<file path="config.mk">
export PLATFORM = asap7
export DESIGN_NAME = gradients_ctrl
export DESIGN_NICKNAME = d
export VERILOG_FILES = /design/src/rtl/cfa_pkg.sv /design/src/rtl/gradients_tag_pipe.sv /design/src/rtl/gradients_ctrl.sv
export SDC_FILE = /design/constraint.sdc
export NUM_CORES = 1
export LEC_CHECK = 0
export ABC_AREA = 0
export BUFFER_PORTS_ARGS = -buffer_cell BUFx2_ASAP7_75t_R
export CAP_MARGIN = 0
export CORE_ASPECT_RATIO = 1.5
export CORE_MARGIN = 1.2
export CORE_UTILIZATION = 35
export CORNER = WC
export DETAILED_ROUTE_END_ITERATION = 16
export SYNTH_ARGS = -nofsm -noshare
export SYNTH_HDL_FRONTEND = slang
export SYNTH_SLANG_ARGS = --single-unit
</file>
<file path="constraint.sdc">
# times in ps, capacitances in fF
create_clock -name clk -period 490 [get_ports clk]
set_input_delay 98 -clock clk [delete_from_list [all_inputs] [get_ports clk]]
set_output_delay 98 -clock clk [all_outputs]
set_load 5 [all_outputs]
</file>
<file path="src/rtl/cfa_pkg.sv">
// Shared definitions for the CFA gradient control path: FSM encoding,
// window border radius and the default counter width.
package cfa_pkg;

  typedef enum logic [1:0] {
    IDLE  = 2'd0,
    RUN   = 2'd1,
    DRAIN = 2'd2
  } state_e;

  localparam int unsigned WIN_R         = 2;
  localparam int unsigned CNT_W_DEFAULT = 12;

endpackage

</file>
<file path="src/rtl/gradients_tag_pipe.sv">
// GRAD_LAT-deep shift register of {valid, row, col} tags that tracks the
// gradient datapath; advances only when en is high, async active-low clear.
module gradients_tag_pipe #(
  parameter int unsigned DEPTH = 2,
  parameter int unsigned CNT_W = 12
) (
  input  logic             clk,
  input  logic             rst_n,
  input  logic             en,
  input  logic             in_valid,
  input  logic [CNT_W-1:0] in_row,
  input  logic [CNT_W-1:0] in_col,
  output logic             out_valid,
  output logic [CNT_W-1:0] out_row,
  output logic [CNT_W-1:0] out_col,
  output logic             any_valid
);

  logic [DEPTH-1:0] valid_q, valid_d;
  logic [CNT_W-1:0] row_q [DEPTH];
  logic [CNT_W-1:0] row_d [DEPTH];
  logic [CNT_W-1:0] col_q [DEPTH];
  logic [CNT_W-1:0] col_d [DEPTH];

  always_comb begin
    valid_d = valid_q;
    row_d   = row_q;
    col_d   = col_q;
    if (en) begin
      valid_d[0] = in_valid;
      row_d[0]   = in_row;
      col_d[0]   = in_col;
      for (int unsigned i = 1; i < DEPTH; i++) begin
        valid_d[i] = valid_q[i-1];
        row_d[i]   = row_q[i-1];
        col_d[i]   = col_q[i-1];
      end
    end
  end

  always_ff @(posedge clk or negedge rst_n) begin
    if (!rst_n) begin
      valid_q <= '0;
      for (int unsigned i = 0; i < DEPTH; i++) begin
        row_q[i] <= '0;
        col_q[i] <= '0;
      end
    end else begin
      valid_q <= valid_d;
      row_q   <= row_d;
      col_q   <= col_d;
    end
  end

  assign out_valid = valid_q[DEPTH-1];
  assign out_row   = row_q[DEPTH-1];
  assign out_col   = col_q[DEPTH-1];
  assign any_valid = |valid_q;

endmodule

</file>
<file path="src/rtl/gradients_ctrl.sv">
// Raster-scan sequencer for the CFA gradient datapath with result tagging.
// Define GRAD_STALL_CNT_EN to add the per-frame stall_cnt output.
module gradients_ctrl
  import cfa_pkg::*;
#(
  parameter int unsigned IMG_W    = 64,
  parameter int unsigned IMG_H    = 48,
  parameter int unsigned GRAD_LAT = 2,
  parameter int unsigned CNT_W    = CNT_W_DEFAULT
) (
  input  logic             clk,
  input  logic             rst,
  input  logic             start,
  input  logic             in_valid,
  output logic             in_ready,
  input  logic             out_ready,
  output logic [CNT_W-1:0] lb_addr,
  output logic             win_shift,
  output logic             grad_en,
  output logic             out_valid,
  output logic [CNT_W-1:0] out_row,
  output logic [CNT_W-1:0] out_col,
  output logic             busy,
  output logic             done
`ifdef GRAD_STALL_CNT_EN
  ,
  output logic [15:0]      stall_cnt
`endif
);

  localparam logic [CNT_W-1:0] LAST_COL = CNT_W'(IMG_W - 1);
  localparam logic [CNT_W-1:0] LAST_ROW = CNT_W'(IMG_H - 1);
  localparam logic [CNT_W-1:0] EDGE     = CNT_W'(2 * WIN_R);
  localparam logic [CNT_W-1:0] BORDER   = CNT_W'(WIN_R);

  state_e           state_q, state_d;
  logic [CNT_W-1:0] row_q, row_d;
  logic [CNT_W-1:0] col_q, col_d;
  logic             adv;
  logic             accept;
  logic             tag_valid;
  logic             pipe_any;

  always_comb begin
    state_d  = state_q;
    row_d    = row_q;
    col_d    = col_q;
    in_ready = 1'b0;
    done     = 1'b0;
    adv      = !out_valid || out_ready;
    case (state_q)
      IDLE: begin
        if (start) begin
          row_d   = '0;
          col_d   = '0;
          state_d = RUN;
        end
      end
      RUN: begin
        in_ready = adv;
        if (in_valid && adv) begin
          if (col_q == LAST_COL) begin
            col_d = '0;
            row_d = row_q + 1'b1;
            if (row_q == LAST_ROW) state_d = DRAIN;
          end else begin
            col_d = col_q + 1'b1;
          end
        end
      end
      DRAIN: begin
        // pipe_any covers the output stage, so this also implies out_valid=0
        if (!pipe_any) begin
          done    = 1'b1;
          state_d = IDLE;
        end
      end
      default: state_d = IDLE;
    endcase
    accept    = in_valid && in_ready;
    tag_valid = accept && (row_q >= EDGE) && (col_q >= EDGE);
  end

  always_ff @(posedge clk or negedge rst) begin
    if (!rst) begin
      state_q <= IDLE;
      row_q   <= '0;
      col_q   <= '0;
    end else begin
      state_q <= state_d;
      row_q   <= row_d;
      col_q   <= col_d;
    end
  end

  gradients_tag_pipe #(
    .DEPTH (GRAD_LAT),
    .CNT_W (CNT_W)
  ) u_tag_pipe (
    .clk       (clk),
    .rst_n     (rst),
    .en        (adv),
    .in_valid  (tag_valid),
    .in_row    (row_q - BORDER),
    .in_col    (col_q - BORDER),
    .out_valid (out_valid),
    .out_row   (out_row),
    .out_col   (out_col),
    .any_valid (pipe_any)
  );

  assign grad_en   = adv;
  assign win_shift = accept;
  assign lb_addr   = col_q;
  assign busy      = (state_q != IDLE);

`ifdef GRAD_STALL_CNT_EN
  logic [15:0] stall_q, stall_d;

  always_comb begin
    stall_d = stall_q;
    if (state_q == IDLE && start) begin
      stall_d = '0;
    end else if (out_valid && !out_ready && stall_q != '1) begin
      stall_d = stall_q + 1'b1;
    end
  end

  always_ff @(posedge clk or negedge rst) begin
    if (!rst) stall_q <= '0;
    else      stall_q <= stall_d;
  end

  assign stall_cnt = stall_q;
`endif

endmodule

</file>
==> out/metrics.cfg, run 1 <==
[status]
status=completed

[critical_path]
critPathLaunchType=flop
path_class=flop to flop
crit_path_start=lb_addr[3]$_DFFE_PN0P_
crit_fanout=9
r2r-start=lb_addr[3]$_DFFE_PN0P_
crit_required_ps=551
r2r-end=row_q[5]$_DFFE_PN0P_
ff2ff_path_depth=5
cp-endpoint=row_q[5]$_DFFE_PN0P_
ff2ff_setup_slack_ps=25
end_kind=flop
cp.arrival_ps=526

[synth]
syn_area_sq_um=61.82
synthesis.instances=435
syn_avg_cell_area_sq_um=0.1421
yosysWarnings=1
yosysSeqAreaShare_pct=46.60
synth_seq_cells=76
yosysUniqueCellTypes=35

[run]
cap_violations=0

[finish]
stdcell_area_sq_um=71.57
fin_util_pct=41.60
final_cell_mix=BUFx2, DFFASRHQNx1, TIEHIx1, INVx1, OA21x2
areaGrowthSynthToFinish_pct=15.78
drive_gt1_share_pct=35.57
layout_commonest_cell=BUFx2
fin_nets=551
fin_cells=669
antenna_cells=0
fillers=889

[clock_tree]
clkTransAtPathRegs_ps=38
clock_sinks=76
cts_buffers=9
holdBufCountCts=0
cts_tree=done
worstSkewPairLatency_ps=91
h-tree-depth=3
root_buffer=BUFx4
clock_path_buffers=2

[global_route]
grt_overflow=0
grt_max_degree=46
grt.total_usage_pct=5.325
grt_pass1_vias=3649
m3_usage_pct=12.01
m2_usage_pct=10.73
grt_pass1_wl_mm=1.731
grt_most_used_layer=M3
m4_usage_pct=1.157

[floorplan]
core_area_sq_um=172.0
die_x_microns=13.25
start_util_pct=35.93
ios=47
dieArea_sq_um=247.5
die_h_microns=18.68
floorplan.rows=59

[worst_hold_path]
hold_class=input pin to async pin

[timing]
whs_ps=22.66
min_period_over_period_pct=94.83
final.setup.tns_ps=0
worst_slew_pin_slew_ps=184.6
rsz0062_at_grt=no
hold_viol=0
slew_viol_final=0
setup_viol=0
min_period_ps=464.6
skew_ps=6.031
max_clock_freq_ghz=2.152
max-slew-margin-rel_pct=42.30

[power]
ir_worst_vdd_v=0.003425
pwr_density_cell_nw_per_um2=8807
total_leakage_power_nw=660.3

[routing]
vias=3834
drt-pass1-iter-count=2
drc=0
routedWlPerCell_microns=1.562
finalWirelength_mm=1.045
drtIter0Drc=104
via_per_inst=5.731
ant_nets=0

[placed_design]
place_inst=638
gp_congestion=0.5227
hpwlAfterDp_microns=788
io_buffers=46
dpl-instance-area_sq_um=68.77

## synthesized netlist by cell type, drive strengths merged
library cell  count  area (sq um)
OR4              10         1.035
DFFASRHQN        76         28.81
AND5              5        0.5832
OR5               3        0.3645
AND3             18         1.575
AND4              4        0.4228
OR3              14         1.225
INV              47         2.070
NAND2            36         3.149
AOI211            2        0.3499
AND2             10        0.8748
AO21             29         2.537
AO211             1        0.2333
BUF              62         5.234
TIEHI             1       0.04374
OA33              1        0.1458
OA21             40         4.082
OAI21            15         1.750
NAND3             1        0.1604
OR2               9        0.9040
OA211             4        0.4666
NOR2             22         1.925
AOI21             3        0.3499
XNOR2            22         3.528
## timing repair
action                                  4_1_cts  5_1_grt
endpoints found under the setup margin        3        2
gates resized for setup                       0        2
hold endpoints to repair                      0        0
setup buffers                                 4       11
## registers in the layout (all words and copies together), names as in the netlist
| register | count |
|---|---|
| state_q | 2 |
| u_tag_pipe.col_q | 12 |
| lb_addr | 12 |
| u_tag_pipe.out_col | 12 |
| u_tag_pipe.valid_q | 2 |
| u_tag_pipe.out_row | 12 |
| row_q | 12 |
| u_tag_pipe.row_q | 12 |
## worst max-delay path, cell delays in order, from the launching register on
cell         delay [ps]
DFFASRHQNx1          99
OR4x1                75
OR5x2               105
OR2x2                68
OR4x1                71
OAI21x1              15
## report_power, final
part           internal [mW]  total (mW)  switching, mW  leakage (nW)
combinational          0.140       0.304          0.164           458
clock                 0.0370      0.0879         0.0509          26.2
sequential             0.206       0.238         0.0319           176
total                  0.383       0.630          0.246           660
## through the flow
step | power, mW | setup slack [ps]
4_1_cts | 0.6296 | 2.954
6_report | 0.6304 | 25.36
3_5_place_dp | 0.5424 | 31.34
3_3_place_gp | 0.5392 | 36.54
2_1_floorplan | 0.5121 | 6.357
5_1_grt | 0.6553 | 11.39
## cell families after synthesis
family	after synthesis	synth area share [%]
buffers and inverters	109	11.82
AO/OA/AOI/OAI	95	16.04
AND/OR/NAND/NOR	132	19.76
other	1	0.07075
flip-flops	76	46.60
XOR/XNOR	22	5.708
## how the worst min path moves through the flow
stage	start	endpoint	slack (ps)
floorplan	rst	lb_addr[0]$_DFFE_PN0P_	70
global placement	u_tag_pipe.col_q[19]$_DFFE_PN0P_	u_tag_pipe.col_q[19]$_DFFE_PN0P_	86
detailed placement	u_tag_pipe.col_q[19]$_DFFE_PN0P_	u_tag_pipe.col_q[19]$_DFFE_PN0P_	88
CTS	rst	u_tag_pipe.out_row[7]$_DFFE_PN0P_	25
global route	rst	u_tag_pipe.out_row[7]$_DFFE_PN0P_	27
finish	rst	u_tag_pipe.out_row[7]$_DFFE_PN0P_	23
## routing by layer
metal	up-vias	wire length (microns)
M1	1534	-
M6	0	0
M7	-	0
M4	34	52
M3	135	562
M2	2131	396
M5	0	33
## final cells by class
type                    count  area [sq um]  share of cell area (%)
flip-flops and latches     76         28.81                   40.25
multi-input cells         249         25.66                   35.85
repair buffers             87         6.605                   9.228
well taps                 118         3.441                   4.807
tie cells                  76         3.324                   4.645
inverters                  47         2.129                   2.974
clock buffers              11         1.166                   1.630
clock inverters             5        0.4374                  0.6111
Power figures use the tool's default switching activity.
==> run 2: changes to the inputs <==
--- a/config.mk
+++ b/config.mk
@@ -13,6 +13,7 @@
 export CORE_UTILIZATION = 35
 export CORNER = WC
 export DETAILED_ROUTE_END_ITERATION = 16
+export PLACE_DENSITY = 0.65
 export SYNTH_ARGS = -nofsm -noshare
 export SYNTH_HDL_FRONTEND = slang
 export SYNTH_SLANG_ARGS = --single-unit
==> out/metrics.cfg, run 2 (synthesized netlist as in run 1, its figures left out) <==
[placed_design]
hpwlAfterDp_microns=795.4
gp_congestion=0.5291
io_buffers=46
place_inst=637

[critical_path]
crit_required_ps=392
cp.arrival_ps=372
end_kind=output pin
path_class=flop to output pin
crit_chain=BUFx3 > NOR2x1 > INVx4 > AND3x1 > BUFx2
crit_fanout=4
critPathLaunchType=flop
slowest_stage=DFFASRHQNx1
cpPeakStageDelay_ps=114

[clock_tree]
worstSkewPairLatency_ps=92
cts_buffers=9
h-tree-depth=3
clkTransAtPathRegs_ps=36
clock_path_buffers=2
cts_tree=done
holdBufCountCts=0
root_buffer=BUFx4
clock_sinks=76

[global_route]
grt.total_usage_pct=5.443
grt_most_used_layer=M3
grt_pass1_wl_mm=1.773
m3_usage_pct=12.07
grt_max_degree=46
grt_overflow=0
m4_usage_pct=1.490
grt_pass1_vias=3665
m2_usage_pct=11.02

[finish]
fin_util_pct=41.14
final_cell_mix=DFFASRHQNx1, TIEHIx1, BUFx2, INVx1, OA21x2
antenna_cells=0
fin_cells=660
areaGrowthSynthToFinish_pct=14.51
drive_gt1_share_pct=34.69
fin_nets=542

[routing]
drtIter0Drc=71
finalWirelength_mm=1.050
vias=3908
drt-pass1-iter-count=3
drc=0
ant_nets=0
routedWlPerCell_microns=1.591
via_per_inst=5.921

[worst_hold_path]
hold_class=input pin to async pin

[timing]
worst_slew_pin_slew_ps=183.6
slew_viol_final=0
skew_ps=6.050
hold_viol=0
max-slew-margin-rel_pct=42.63
min_period_over_period_pct=95.94
rsz0062_at_grt=no
max_clock_freq_ghz=2.127
setup_viol=0
min_period_ps=470.1
final.setup.tns_ps=0

[run]
cap_violations=0

[power]
total_leakage_power_nw=649.2
ir_worst_vdd_v=0.003517
pwr_density_cell_nw_per_um2=8793

[floorplan]
ios=47
die_h_microns=18.68
die_x_microns=13.25
core_area_sq_um=172.0
dieArea_sq_um=247.5
start_util_pct=35.93
floorplan.rows=59

[status]
status=completed

[run 2: changes by cell type in the layout (fill, tap and decap cells not counted), sizes merged]
cell / delta
BUF: -9
[run 2: timing repair]
| item | 4_1_cts | 5_1_grt |
|---|---|---|
| cloned | 0 | 0 |
| setup buffers | 7 | 0 |
| setup endpoints to repair | 3 | 2 |
| resized for setup | 2 | 2 |
[run 2: critical path, delay by kind of cell, from the launching register on]
family	cells	cell delay, ps
flip-flops	1	114
buffers and inverters	3	106
AND/OR/NAND/NOR	2	60
[run 2: path summary, 6_finish.rpt]
kind,start,end,slack [ps],depth (start not counted)
max,u_tag_pipe.valid_q[1]$_DFFE_PN0P_,in_ready,20,5
min,rst,u_tag_pipe.out_row[7]$_DFFE_PN0P_,24,1
max reg2reg,lb_addr[3]$_DFFE_PN0P_,row_q[5]$_DFFE_PN0P_,25,5
min reg2reg,u_tag_pipe.col_q[19]$_DFFE_PN0P_,u_tag_pipe.col_q[19]$_DFFE_PN0P_,85,1
max in group asynchronous,rst,u_tag_pipe.row_q[12]$_DFFE_PN0P_,321,2
min in group clk,out_ready,u_tag_pipe.valid_q[0]$_DFFE_PN0P_,45,3
[run 2: report_power, final]
group / total [mW] / switching, mW / internal [mW]
sequential: 0.239 / 0.0319 / 0.206
clock: 0.0835 / 0.0502 / 0.0333
combinational: 0.300 / 0.163 / 0.137
[run 2: layout make-up]
type	count	area, sq um
clock buffer	11	1.064
tie	76	3.324
multi-input combinational	249	25.68
tap	118	3.441
timing repair buffer	78	5.890
fill	883	101.3
inverter	47	2.129
clock inverter	5	0.4520
sequential	76	28.81
[run 2: routing by layer]
metal	share of wire (%)	wire length, microns	vias to the layer above
M5	3.2	34	0
M6	0	0	0
M4	7.0	74	36
M7	0	0	-
M1	-	-	1516
M3	55	579	175
M2	34	362	2181
[run 2: metrics by stage]
step | setup WS (ps) | total power, mW | hold WS (ps) | cell area [sq um]
2_1_floorplan | 6.357 | 0.5121 | 69.75 | 65.10
3_3_place_gp | 36.31 | 0.5387 | 85.62 | 68.69
3_5_place_dp | 29.79 | 0.5421 | 85.87 | 68.69
4_1_cts | 0.8970 | 0.6277 | 25.97 | 70.76
5_1_grt | 2.265 | 0.6495 | 22.23 | 70.79
6_report | 19.88 | 0.6224 | 23.98 | 70.79
==> run 3: changes to the inputs <==
--- a/config.mk
+++ b/config.mk
@@ -9,7 +9,6 @@
 export BUFFER_PORTS_ARGS = -buffer_cell BUFx2_ASAP7_75t_R
 export CAP_MARGIN = 0
 export CORE_ASPECT_RATIO = 1.5
-export CORE_MARGIN = 1.2
 export CORE_UTILIZATION = 35
 export CORNER = WC
 export DETAILED_ROUTE_END_ITERATION = 16
==> out/metrics.cfg, run 3 (synthesized netlist as in run 1, its figures left out) <==
[status]
status=completed

[timing]
max_clock_freq_ghz=2.126
worst_slew_pin_slew_ps=197.7
max-slew-margin-rel_pct=38.22
min_period_ps=470.3
rsz0062_at_grt=no
final.setup.tns_ps=0
min_period_over_period_pct=95.98
slew_viol_final=0
hold_viol=0
skew_ps=6.520
setup_viol=0

[critical_path]
crit_fanout=10
ff2ff_path_depth=5
ff2ff_setup_slack_ps=23
end_kind=output pin
r2r-end=row_q[5]$_DFFE_PN0P_
critPathLaunchType=flop
r2r-start=lb_addr[3]$_DFFE_PN0P_
cp.arrival_ps=372
path_class=flop to output pin
crit_required_ps=392

[power]
pwr_density_cell_nw_per_um2=8853
total_leakage_power_nw=650.5
ir_worst_vdd_v=0.004356

[clock_tree]
worstSkewPairLatency_ps=93
clock_path_buffers=2
root_buffer=BUFx4
clkTransAtPathRegs_ps=38
clock_sinks=76
h-tree-depth=3
holdBufCountCts=0
cts_buffers=9
cts_tree=done

[run]
cap_violations=0

[routing]
wl_m2_microns=370
drc=0
route.m4.wl_microns=68
drt-pass1-iter-count=4
ant_nets=0
routedWlPerCell_microns=1.543
wl_m3_microns=542
vias=3858
via_per_inst=5.863
drtIter0Drc=60
finalWirelength_mm=1.015

[finish]
fillers=877
final_cell_mix=DFFASRHQNx1, TIEHIx1, BUFx2, INVx1, OA21x2
fin_util_pct=41.14
antenna_cells=0
drive_gt1_share_pct=34.44
stdcell_area_sq_um=70.77
fin_nets=540
areaGrowthSynthToFinish_pct=14.48

[placed_design]
io_buffers=46
hpwlAfterDp_microns=772.1
gp_congestion=0.5143
dpl-instance-area_sq_um=68.82

[floorplan]
die_x_microns=12.85
start_util_pct=35.93
ios=47
core_area_sq_um=172.0
floorplan.rows=59
dieArea_sq_um=234.9
die_h_microns=18.28

[global_route]
grt_pass1_vias=3645
grt_max_degree=46
grt_pass1_wl_mm=1.723
grt_overflow=0
grt.total_usage_pct=5.516

[worst_hold_path]
hold_class=input pin to async pin

==> run 3: cell count changes in the layout (fill, tap and decap cells not counted), sizes merged <==
cell | before | now
BUF | 89 | 86
INV | 52 | 53
==> run 3: what timing repair did <==
action | CTS | global route
resized for setup | 1 | 2
pin swaps | 0 | 0
setup buffers | 3 | 0
gates cloned | 0 | 0
setup endpoints to repair | 2 | 2
==> run 3: area by class of cell <==
| cell class | instances | area (sq um) | area share (%) |
|---|---|---|---|
| Sequential cell | 76 | 28.81 | 40.71 |
| Multi-Input combinational cell | 249 | 25.68 | 36.28 |
| Timing Repair Buffer | 76 | 5.715 | 8.076 |
| Tap cell | 118 | 3.441 | 4.862 |
| Tie cell | 76 | 3.324 | 4.697 |
| Inverter | 47 | 2.129 | 3.008 |
| Clock buffer | 10 | 1.094 | 1.545 |
| Clock inverter | 6 | 0.5832 | 0.8241 |
==> run 3: worst max-delay path, stage by stage (launching register included) <==
cell         delay, ps
DFFASRHQNx1        102
INVx1               25
BUFx2               54
AND4x1              53
BUFx2               44
==> run 3: power breakdown <==
group	internal, mW	total, mW	switching (mW)	leakage (nW)
clock	0.0371	0.0908	0.0536	28.1
combinational	0.136	0.298	0.162	446
sequential	0.206	0.238	0.0314	176
==> run 3: worst max-delay path by stage <==
stage | from | to | slack [ps] | depth (start not counted)
global route | state_q[1]$_DFFE_PN0P_ | done | 2 | 4
detailed placement | lb_addr[3]$_DFFE_PN0P_ | row_q[5]$_DFFE_PN0P_ | 30 | 5
global placement | lb_addr[3]$_DFFE_PN0P_ | row_q[5]$_DFFE_PN0P_ | 36 | 5
CTS | u_tag_pipe.valid_q[1]$_DFFE_PN0P_ | win_shift | 7 | 4
floorplan | lb_addr[3]$_DFFE_PN0P_ | row_q[5]$_DFFE_PN0P_ | 6 | 7
finish | state_q[1]$_DFFE_PN0P_ | done | 20 | 4
==> run 3: layer usage <==
metal | part of all wire, % | track usage, % | up-vias
M5 | 3.3 | 2.046 | 0
M6 | 0 | 0 | 0
M1 | - | - | 1512
M4 | 6.7 | 1.499 | 35
M3 | 53 | 11.69 | 162
M7 | 0 | 0 | -
M2 | 36 | 11.62 | 2149
==> run 3: through the flow <==
stage               total power, mW  setup WS [ps]  cells  hold WS [ps]
finish                       0.6265          19.68    658         27.29
floorplan                    0.5121          6.357    510         69.75
detailed placement           0.5413          30.43    639         85.94
CTS                          0.6310          7.295    658         31.38
global route                 0.6510          1.754    658         31.38
global placement             0.5386          36.10    639         85.64
